--- src/rtl/jtag_stream_pkg.sv ---
// -----------------------------------------------------------------------------
// jtag_stream_pkg
// Shared types and helpers for the JTAG user-DR stream receiver.
//   jtag_state_e : TAP-tracking FSM states (IDLE / CAPTURED / SHIFTING)
//   frame_bits() : serial frame width, including the optional parity bit
//   even_parity(): XOR reduction over a zero-extended frame
// Optional feature macro: JTAG_STREAM_RX_PARITY_EN (adds one parity bit per frame).
// -----------------------------------------------------------------------------
package jtag_stream_pkg;

  typedef enum logic [1:0] {
    ST_IDLE      = 2'd0,
    ST_CAPTURED  = 2'd1,
    ST_SHIFTING  = 2'd2
  } jtag_state_e;

`ifdef JTAG_STREAM_RX_PARITY_EN
  localparam int PARITY_BITS = 1;
`else
  localparam int PARITY_BITS = 0;
`endif

  // Widest frame the parity helper accepts.
  localparam int MAX_FRAME_BITS = 64;

  // Frame = {parity?, valid, chan, data}.
  function automatic int frame_bits(input int data_width, input int chan_width);
    return data_width + chan_width + 1 + PARITY_BITS;
  endfunction

  // Returns 1 when the vector holds an odd number of ones.
  function automatic logic even_parity(input logic [MAX_FRAME_BITS-1:0] vec);
    return ^vec;
  endfunction

endpackage

--- src/rtl/jtag_readback_sr.sv ---
// -----------------------------------------------------------------------------
// jtag_readback_sr
// Capture-load / shift-right / zero-fill register. Its LSB is the serial output,
// so after WIDTH shifts the output reads 0 until the next load.
// Ports:
//   i_clk, i_rst_n : clock, asynchronous active-low reset
//   i_load         : load i_din (has priority over i_shift)
//   i_shift        : shift right by one, zero fill at the MSB
//   i_din [WIDTH]  : parallel load value
//   o_sout         : current LSB
// -----------------------------------------------------------------------------
module jtag_readback_sr #(
  parameter int WIDTH = 32
) (
  input  logic             i_clk,
  input  logic             i_rst_n,
  input  logic             i_load,
  input  logic             i_shift,
  input  logic [WIDTH-1:0] i_din,
  output logic             o_sout
);

  logic [WIDTH-1:0] r_sr;

  // Load on capture, otherwise shift out LSB first with zero fill.
  always_ff @(posedge i_clk or negedge i_rst_n) begin
    if (!i_rst_n) begin
      r_sr <= '0;
    end else if (i_load) begin
      r_sr <= i_din;
    end else if (i_shift) begin
      r_sr <= r_sr >> 1;
    end else begin
      r_sr <= r_sr;
    end
  end

  assign o_sout = r_sr[0];

endmodule

--- src/rtl/jtag_stream_rx.sv ---
// -----------------------------------------------------------------------------
// jtag_stream_rx
// JTAG user-DR stream receiver clocked by tck. De-serialises a continuous TDI
// stream into frames {parity?, valid, chan, data} (LSB first) and emits one
// word per valid frame without needing an Update-DR per word. A result word is
// captured on Capture-DR and shifted out on tdo.
// Ports:
//   tck, rst_n           : JTAG clock, asynchronous active-low reset
//   test_logic_reset     : TAP in Test-Logic-Reset (synchronous clear)
//   ir_is_user           : qualifies every TAP event below
//   capture_dr/shift_dr/update_dr : TAP state decodes
//   tdi / tdo            : serial in / readback out
//   result               : value loaded into the readback register
//   out_valid/out_chan/out_data : one-cycle word strobe with channel and payload
//   frame_count          : valid frames emitted, saturating
//   partial_frame_err    : sticky, Update-DR seen mid-frame
//   parity_err_count     : frames dropped for bad parity, saturating (0 if off)
// Optional feature macro: JTAG_STREAM_RX_PARITY_EN.
// -----------------------------------------------------------------------------
module jtag_stream_rx #(
  parameter int DATA_WIDTH   = 8,
  parameter int CHAN_WIDTH   = 2,
  parameter int RESULT_WIDTH = 32,
  parameter int COUNT_WIDTH  = 16
) (
  input  logic                    tck,
  input  logic                    rst_n,
  input  logic                    test_logic_reset,
  input  logic                    ir_is_user,
  input  logic                    capture_dr,
  input  logic                    shift_dr,
  input  logic                    update_dr,
  input  logic                    tdi,
  output logic                    tdo,
  input  logic [RESULT_WIDTH-1:0] result,
  output logic                    out_valid,
  output logic [CHAN_WIDTH-1:0]   out_chan,
  output logic [DATA_WIDTH-1:0]   out_data,
  output logic [COUNT_WIDTH-1:0]  frame_count,
  output logic                    partial_frame_err,
  output logic [7:0]              parity_err_count
);

  import jtag_stream_pkg::*;

  localparam int FRAME_BITS = frame_bits(DATA_WIDTH, CHAN_WIDTH);
  localparam int CNT_W      = $clog2(FRAME_BITS);
  localparam int VALID_IDX  = DATA_WIDTH + CHAN_WIDTH;
  localparam logic [CNT_W-1:0] LAST_BIT = CNT_W'(FRAME_BITS - 1);

  jtag_state_e             r_state;
  jtag_state_e             w_state_nxt;
  logic                    w_armed;

  logic [CNT_W-1:0]        r_bit_cnt;
  // Holds the FRAME_BITS-1 bits received so far; the completing bit comes from tdi.
  logic [FRAME_BITS-2:0]   r_frame_sr;
  logic [FRAME_BITS-1:0]   w_frame;

  logic                    w_tlr;
  logic                    w_cap;
  logic                    w_upd;
  logic                    w_shift;
  logic                    w_shift_en;
  logic                    w_frame_done;
  logic                    w_parity_ok;
  logic                    w_frame_keep;
  logic                    w_rb_sout;

  logic                    r_out_valid;
  logic [CHAN_WIDTH-1:0]   r_out_chan;
  logic [DATA_WIDTH-1:0]   r_out_data;
  logic [COUNT_WIDTH-1:0]  r_frame_count;
  logic                    r_partial_err;

  // Event decode; priority is TLR > capture > update > shift, and capture
  // beats a simultaneous shift.
  assign w_tlr   = ir_is_user & test_logic_reset;
  assign w_cap   = ir_is_user & capture_dr & ~w_tlr;
  assign w_upd   = ir_is_user & update_dr & ~w_tlr & ~w_cap;
  assign w_shift = ir_is_user & shift_dr & ~capture_dr & ~w_tlr & ~w_upd;

  // Bits only count once the DR has been captured.
  assign w_shift_en   = w_shift & w_armed;
  assign w_frame      = {tdi, r_frame_sr};
  assign w_frame_done = w_shift_en & (r_bit_cnt == LAST_BIT);

`ifdef JTAG_STREAM_RX_PARITY_EN
  assign w_parity_ok = ~even_parity(MAX_FRAME_BITS'(w_frame));
`else
  assign w_parity_ok = 1'b1;
`endif

  assign w_frame_keep = w_frame_done & w_frame[VALID_IDX] & w_parity_ok;

  // FSM state register.
  always_ff @(posedge tck or negedge rst_n) begin
    if (!rst_n) begin
      r_state <= ST_IDLE;
    end else begin
      r_state <= w_state_nxt;
    end
  end

  // FSM next-state logic.
  always_comb begin
    w_state_nxt = r_state;
    if (w_tlr) begin
      w_state_nxt = ST_IDLE;
    end else if (w_cap) begin
      w_state_nxt = ST_CAPTURED;
    end else if (w_upd) begin
      w_state_nxt = ST_IDLE;
    end else begin
      case (r_state)
        ST_IDLE:     w_state_nxt = ST_IDLE;
        ST_CAPTURED: w_state_nxt = w_shift ? ST_SHIFTING : ST_CAPTURED;
        ST_SHIFTING: w_state_nxt = ST_SHIFTING;
        default:     w_state_nxt = ST_IDLE;
      endcase
    end
  end

  // FSM outputs: shifting is enabled in CAPTURED and SHIFTING.
  always_comb begin
    w_armed = 1'b0;
    case (r_state)
      ST_IDLE:     w_armed = 1'b0;
      ST_CAPTURED: w_armed = 1'b1;
      ST_SHIFTING: w_armed = 1'b1;
      default:     w_armed = 1'b0;
    endcase
  end

  // Bit counter and frame shifter; TLR, capture and update all realign to bit 0.
  always_ff @(posedge tck or negedge rst_n) begin
    if (!rst_n) begin
      r_bit_cnt  <= '0;
      r_frame_sr <= '0;
    end else if (w_tlr || w_cap || w_upd) begin
      r_bit_cnt  <= '0;
      r_frame_sr <= '0;
    end else if (w_shift_en) begin
      r_frame_sr <= w_frame[FRAME_BITS-1:1];
      r_bit_cnt  <= (r_bit_cnt == LAST_BIT) ? '0 : r_bit_cnt + CNT_W'(1);
    end else begin
      r_bit_cnt  <= r_bit_cnt;
      r_frame_sr <= r_frame_sr;
    end
  end

  // Word output: strobe for one cycle, data/chan hold between strobes.
  always_ff @(posedge tck or negedge rst_n) begin
    if (!rst_n) begin
      r_out_valid   <= 1'b0;
      r_out_chan    <= '0;
      r_out_data    <= '0;
      r_frame_count <= '0;
    end else begin
      r_out_valid <= w_frame_keep;
      if (w_frame_keep) begin
        r_out_data <= w_frame[DATA_WIDTH-1:0];
        r_out_chan <= w_frame[VALID_IDX-1:DATA_WIDTH];
        if (r_frame_count != {COUNT_WIDTH{1'b1}}) begin
          r_frame_count <= r_frame_count + COUNT_WIDTH'(1);
        end else begin
          r_frame_count <= r_frame_count;
        end
      end else begin
        r_out_data    <= r_out_data;
        r_out_chan    <= r_out_chan;
        r_frame_count <= r_frame_count;
      end
    end
  end

  // Sticky flag: Update-DR arrived with a partially received frame.
  always_ff @(posedge tck or negedge rst_n) begin
    if (!rst_n) begin
      r_partial_err <= 1'b0;
    end else if (w_upd && (r_bit_cnt != '0)) begin
      r_partial_err <= 1'b1;
    end else begin
      r_partial_err <= r_partial_err;
    end
  end

`ifdef JTAG_STREAM_RX_PARITY_EN
  logic [7:0] r_parity_err_cnt;

  // Count frames dropped for parity mismatch, saturating at 255.
  always_ff @(posedge tck or negedge rst_n) begin
    if (!rst_n) begin
      r_parity_err_cnt <= 8'd0;
    end else if (w_frame_done && !w_parity_ok && (r_parity_err_cnt != 8'hFF)) begin
      r_parity_err_cnt <= r_parity_err_cnt + 8'd1;
    end else begin
      r_parity_err_cnt <= r_parity_err_cnt;
    end
  end

  assign parity_err_count = r_parity_err_cnt;
`else
  assign parity_err_count = 8'd0;
`endif

  jtag_readback_sr #(
    .WIDTH (RESULT_WIDTH)
  ) u_readback (
    .i_clk   (tck),
    .i_rst_n (rst_n),
    .i_load  (w_cap),
    .i_shift (w_shift_en),
    .i_din   (result),
    .o_sout  (w_rb_sout)
  );

  // tdo comes straight from the register so it is stable before the TAP's falling-edge sample.
  assign tdo               = ir_is_user ? w_rb_sout : 1'b0;
  assign out_valid         = r_out_valid;
  assign out_chan          = r_out_chan;
  assign out_data          = r_out_data;
  assign frame_count       = r_frame_count;
  assign partial_frame_err = r_partial_err;

endmodule
--- config.mk ---
export PLATFORM = ihp-sg13g2
export DESIGN_NAME = jtag_stream_rx
export DESIGN_NICKNAME = d
export VERILOG_FILES = /design/src/rtl/jtag_stream_pkg.sv /design/src/rtl/jtag_readback_sr.sv /design/src/rtl/jtag_stream_rx.sv
export SDC_FILE = /design/constraint.sdc
export NUM_CORES = 1
export LEC_CHECK = 0
export ABC_AREA = 1
export BUFFER_PORTS_ARGS = -buffer_cell sg13g2_buf_2
export CAP_MARGIN = 20
export CORE_MARGIN = 22
export CORE_UTILIZATION = 59
export CTS_BUF_LIST = sg13g2_buf_16
export DETAILED_ROUTE_END_ITERATION = 6
export PLACE_DENSITY_LB_ADDON = 0.25
export SYNTH_ARGS = -nofsm -noshare
export SYNTH_HDL_FRONTEND = slang
export SYNTH_SLANG_ARGS = --single-unit
--- constraint.sdc ---
create_clock -name tck -period 2.35 [get_ports tck]
set_input_delay 0.3525 -clock tck [delete_from_list [all_inputs] [get_ports tck]]
set_output_delay 0.3525 -clock tck [all_outputs]
set_load 0.005 [all_outputs]
### Word level (Yosys, flattened, before mapping)

Index checks and enable logic that the tools add are counted.

* register bits: 76
* logic and storage cells: 54

* add/sub/neg operators: 2
* equality and inequality tests: 4
* multiplexer cells: 14
* bitwise gates (word level): 17
* reduce and logical (&&, ||, !) cells: 8

Operators with widths (count)
* $mux 32: 2
* $mux 10: 2
* $add 16x1->16 const B: 1
* $ne 16x16->1 const B: 1
* $and 1x1->1: 13
* $mux 4: 3
* $mux 2: 4
* $add 4x1->4 const B: 1
* $eq 4x4->1 const B: 1
* $not 1->1: 4
* $pmux 2 s2: 1
* $reduce_bool 2->1: 2
* $reduce_bool 4->1: 1
* $eq 2x1->1 const B: 1
* $eq 2x2->1 const B: 1
* $logic_or 1x1->1: 2
* $mux 1: 2
* $reduce_and 2->1: 1
* $reduce_or 2->1: 1
* $logic_and 1x1->1: 1

### Depth between registers and ports, before layout

* depth in word-level cells: 12
* depth in mapped cells: 14

### Cells and area by module

A second synthesis with hierarchy kept.

* cells, all modules: 429
* area, all modules: 6702.4 sq um

Modules (own cells, without submodules)
* jtag_stream_rx: instances 1, cells an instance 254, area each 3897.3 sq um, sequential area each 2155.5 sq um
* jtag_readback_sr: instances 1, cells an instance 175, area each 2805.1 sq um, sequential area each 1567.6 sq um

### Least setup slack after synthesis

OpenSTA, ideal clock, no wires.

* path kind: input -> register
* start point: in ir_is_user
* end point: reg r_bit_cnt[3]
* library setup time: 0.138 ns
* arrival time: 1.397 ns
* required time: 2.212 ns
* path slack: 0.815 ns
* cell stages on the path: 12
* buffers on the path: 2
* cell sequence: inv_1 -> nor2_1 -> nand3_1 -> nor2_1 -> nand2_1 -> buf_2 -> inv_2 -> buf_4 -> nor2_1 -> inv_1 -> nand4_1 -> a221oi_1

* word-level cells in the longest chain between the ends: 9

Ends and longest elaborated chain
* from (decl): RTL line jtag_stream_rx.sv:29 `input logic ir_is_user,`
* $and 1x1->1: RTL line jtag_stream_rx.sv:78 `assign w_tlr = ir_is_user & test_logic_reset;`
* $not 1->1: RTL line jtag_stream_rx.sv:79, jtag_stream_rx.sv:80, jtag_stream_rx.sv:81
* $and 1x1->1: RTL line jtag_stream_rx.sv:79 `assign w_cap = ir_is_user & capture_dr & ~w_tlr;`
* $not 1->1: RTL line jtag_stream_rx.sv:80 `assign w_upd = ir_is_user & update_dr & ~w_tlr & ~w_cap;`
* $and 1x1->1: RTL line jtag_stream_rx.sv:80
* $not 1->1: RTL line jtag_stream_rx.sv:81 `assign w_shift = ir_is_user & shift_dr & ~capture_dr & ~w_tlr & ~w_upd;`
* $and 1x1->1: RTL line jtag_stream_rx.sv:81
* $and 1x1->1: RTL line jtag_stream_rx.sv:84 `assign w_shift_en = w_shift & w_armed;`
* $reduce_bool 2->1 (no source line)
* to (signal assigned): RTL line jtag_stream_rx.sv:145 `r_bit_cnt <= (r_bit_cnt == LAST_BIT) ? '0 : r_bit_cnt + CNT_W'(1);`
* to (signal assigned): RTL line jtag_stream_rx.sv:147 `r_bit_cnt <= r_bit_cnt;`
* to (decl): RTL line jtag_stream_rx.sv:55 `logic [CNT_W-1:0] r_bit_cnt;`

Several ways; a longest one is shown, not always the timed one.
A chain may end at the register's enable or synchronous reset.

### Final worst setup path

* start point: reg r_frame_count[0] (netlist: frame_count[0])
* end point: reg r_frame_count[2] (netlist: frame_count[2])

* word-level cells in the longest chain between the ends: 2

Ends and longest elaborated chain
* from (decl): RTL line jtag_stream_rx.sv:73 `logic [COUNT_WIDTH-1:0] r_frame_count;`
* from (signal assigned): RTL line jtag_stream_rx.sv:165 `r_frame_count <= r_frame_count + COUNT_WIDTH'(1);`
* from (signal assigned): RTL line jtag_stream_rx.sv:167 `r_frame_count <= r_frame_count;`
* from (signal assigned): RTL line jtag_stream_rx.sv:172 `r_frame_count <= r_frame_count;`
* parallel branches: the longest is 2 deep, another holds $add 16x1->16

Parallel ways; which one is timed is not known.

==> flow_results.org <==
** Synthesis
- Post-synth top area cell :: dfrbpq_1
- Number of storage elements in the synthesis netlist :: 76
- For this run, the number of Yosys warnings is 1.
- Instance count of the mapped netlist :: 385
- In the synthesized netlist the dominant register cell turns out to be dfrbpq_1.
- Average size of a mapped cell :: 16.8 sq um
- By area the synthesized netlist is led by dfrbpq_1, o21ai_1, nand2_1.
- Summing every instance area after synthesis gives 6450 sq um.
- Counting distinct cell types in the post-synthesis netlist gives 29.
- The share of synthesized area in the top cell type comes to 0.577.
- For this run, the register share of the synthesized area comes to 0.577.

** Cells and area
- Area Growth Syn to Fin :: 23.0%
- Of the cells placed in the final design, the portion with a size suffix greater than 1 is 0.198.
- Most used cells in the layout excluding fill and tap cells :: dfrbpq_1, o21ai_1, buf_2
- 0 antenna diodes ended up in the layout.
- Post-route standard cell area excluding fillers :: 7940 sq um
- Post-layout instance count excluding filler cells :: 490
- Leaving out fill and tap cells, the most frequent cell in the layout is dfrbpq_1.
- The net count of the finished layout is 528.

** STA
- Hold slack final :: 0.291 ns
- Timing would allow up to 533 MHz.
- Number of max-fanout violations in the final report :: 1
- Setup violations remaining at the end of the flow were counted as 0.
- Worst Max-Slew Pin Slew :: 0.242 ns
- Final-layout setup total negative slack :: 0 ns
- Dividing the final minimum period by the clock period gives 0.798.
- The clock arrives with 0.00357 ns of skew.
- Headroom to the max-slew limit came out at 0.904.
- Time the worst path needs with I/O delays and setup :: 1.87 ns
- The max-slew violation count came to 0.
- Setup repair after global routing missed its margin :: no
- The number of failing hold endpoints at the final stage is 0.

** Worst setup path
- Along the worst path, the maximum fanout reaches 8.
- Number of buffers and inverters on the critical path :: 1
- CP Data Arrival Time :: 1.96 ns
- The largest single stage delay on the critical path is 0.23 ns.
- Among all stages on the critical path, the largest delay is contributed by dfrbpq_1.
- CP Class :: register to register
- Required time of the worst setup path :: 2.43 ns
- The worst setup path is captured at a register.
- CP delay by family, top :: simple AND/OR/NAND/NOR gates
- The worst setup path is launched from a register.
- The critical path goes through nand2_2 > nor3_2 > nand4_1 > nor3_2 > nand3_1 > nor3_2 > nand2_2 > nand2_2 > buf_1 > nand2_1 > o21ai_1.

** Route
- First-iteration detailed-routing DRC count :: 130
- For this block, the via count after detailed routing is 2909.
- Average vias per placed instance :: 5.94
- The count of nets left with antenna violations once routing finished came out at 0.
- After detailed routing, the number of remaining DRC violations is 0.
- After detailed routing, the total wire length is 12.0 mm.
- Before antenna repair, the detailed router went through 4 iterations.
- After detailed routing, the average wire length per cell comes to 24.6 um.

** Worst hold path
- Class of the tightest hold or removal check :: register to register

** Power and ir drop
- The share of total power dissipated in combinational logic is 0.060.
- Internal power consumption :: 0.00304 W
- Clock power share :: 0.405
- Seq pwr share :: 0.535
- Maximum vdd ir drop :: 7.76 mV
- Leak Pwr :: 227 nW
- The analysis attributes to net switching a power of 0.000560 W.
- Of the total power, the share spent switching nets is 0.156.
- The design draws 0.00360 W.
- In this run the power density over the cells is 453 nW/um^2.

** Die
- The floorplan step set the die height to 149 um.
- Inserted tap cell count :: 0
- Cell Rows :: 27
- Starting Density :: 0.607
- Horiz. Die Dim :: 149 um
- Total die area :: 22100 sq um
- Pin placement for this block handled 77 I/O pins.
- Area inside the core boundary :: 10600 sq um

** Placed design
- The placed instances occupy a cell area of 7140 sq um.
- Once detailed placement completed, the half-perimeter wirelength came to 9.13 mm.
- During placement, the flow inserted port buffers numbering 68.
- At the end of routability-driven placement, the weighted congestion stood at 0.545.
- Placed instance count :: 469

** Clocking
- TritonCTS built the clock tree.
- The number of setup buffers added after CTS is 0.
- Source-to-sink clock delay at the later pin of the worst-skew pair :: 0.21 ns
- The longest clock path from root to sink contains 2 buffers.
- Clk Tree Root Cell :: buf_16
- Cts-stage hold buffer count :: 0
- The clock tree synthesis step divided the H-tree into 4 levels.
- In this run, post-CTS repair resized a total of 0 instances.
- Number of buffers created by CTS :: 17
- After clock tree synthesis, the clock-pin slew on the worst setup and hold paths is 0.02 ns.
- Num Clock Sinks :: 76

** GRT
- For this run, the total global-route usage over all layers was measured as 0.0780.
- Pin count of the biggest net entering global routing :: 17
- The initial antenna violation count was 0.
- Metal2 track demand over resource :: 0.205
- Total grt overflow :: 0
- Metal3 usage :: 0.118
- Via count of the first global-routing pass :: 3005
- Routing usage on Metal4 :: 0
- The first global-routing pass estimated 19.2 mm of wire.
- In this run the most used layer during global routing was Metal2.

** Flow run
- Maxcap violations :: 0

** Outcome
- The run finished, with violations left.
- The checks that failed: max-fanout violations.
## sequential cells by signal, indices dropped and copies added, names as in the netlist
name / count
r_bit_cnt: 4
r_frame_sr: 10
partial_frame_err: 1
frame_count: 16
out_valid: 1
r_state: 2
u_readback.r_sr: 32
out_chan: 2
out_data: 8
## tightest hold or removal path: cells and delay by family (launching register included)
kind,cells,cell delay [ns]
compound gates,1,0.04
flops,1,0.17
simple gates,1,0.04
## layer usage
layer	up-vias	share of wire	wire, um
Metal1	1530	-	-
Metal3	75	0.43	5210
Metal4	0	0.034	414
Metal2	1304	0.53	6410
Metal5	-	0	0
## cells in the mapped netlist, types with 13 or more instances
master,n
a21oi_1,15
dfrbpq_1,76
o21ai_1,70
buf_1,21
nor2_1,26
nor2b_1,31
inv_1,34
xnor2_1,13
nand2_1,42
a22oi_1,15
## cell families (layout without fill, tap and decap cells)
family	Yosys count	after routing	share of synthesized area
AO/OA/AOI/OAI	103	103	0.151
XOR/XNOR	13	13	0.0292
buffers and inverters	62	160	0.0669
flip-flops	76	76	0.577
multiplexers	2	2	0.00562
other	1	8	0.00112
AND/OR/NAND/NOR	128	128	0.169
## power groups by stage
stage / Combinational [W] / Clock (W) / Sequential [W]
floorplan: 0.000135 / 0 / 0.00193
global placement: 0.000205 / 0 / 0.00194
detailed placement: 0.000211 / 0 / 0.00194
CTS: 0.000215 / 0.00147 / 0.00193
global route: 0.000243 / 0.00152 / 0.00193
finish: 0.000216 / 0.00146 / 0.00192
## layout make-up
type | instances | area (sq um)
Sequential cell | 76 | 3720
Fill cell | 446 | 2690
Multi-Input combinational cell | 246 | 2290
Timing Repair Buffer | 103 | 871
Clock buffer | 17 | 771
Inverter | 36 | 200
Tie cell | 8 | 58.1
Clock inverter | 4 | 21.8
## stage by stage
| step | util | setup slack, ns |
|---|---|---|
| 2_1_floorplan | - | 0.815 |
| 3_3_place_gp | 0.672 | 0.476 |
| 3_5_place_dp | 0.672 | 0.382 |
| 4_1_cts | 0.747 | 0.483 |
| 5_1_grt | 0.747 | 0.261 |
| 6_report | 0.747 | 0.475 |
## final timing paths
path / start / to / slack (ns) / cells past startpoint
max: frame_count[0]$_DFFE_PN0P_ / frame_count[2]$_DFFE_PN0P_ / 0.48 / 11
max in group asynchronous: rst_n / frame_count[9]$_DFFE_PN0P_ / 1.32 / 4
min in group asynchronous: rst_n / out_data[4]$_DFFE_PN0P_ / 0.40 / 1
max reg2reg: frame_count[0]$_DFFE_PN0P_ / frame_count[2]$_DFFE_PN0P_ / 0.48 / 11
min reg2reg: r_frame_sr[3]$_DFFE_PN0P_ / r_frame_sr[3]$_DFFE_PN0P_ / 0.29 / 2
min: r_frame_sr[3]$_DFFE_PN0P_ / r_frame_sr[3]$_DFFE_PN0P_ / 0.29 / 2
Power figures use the tool's default switching activity.
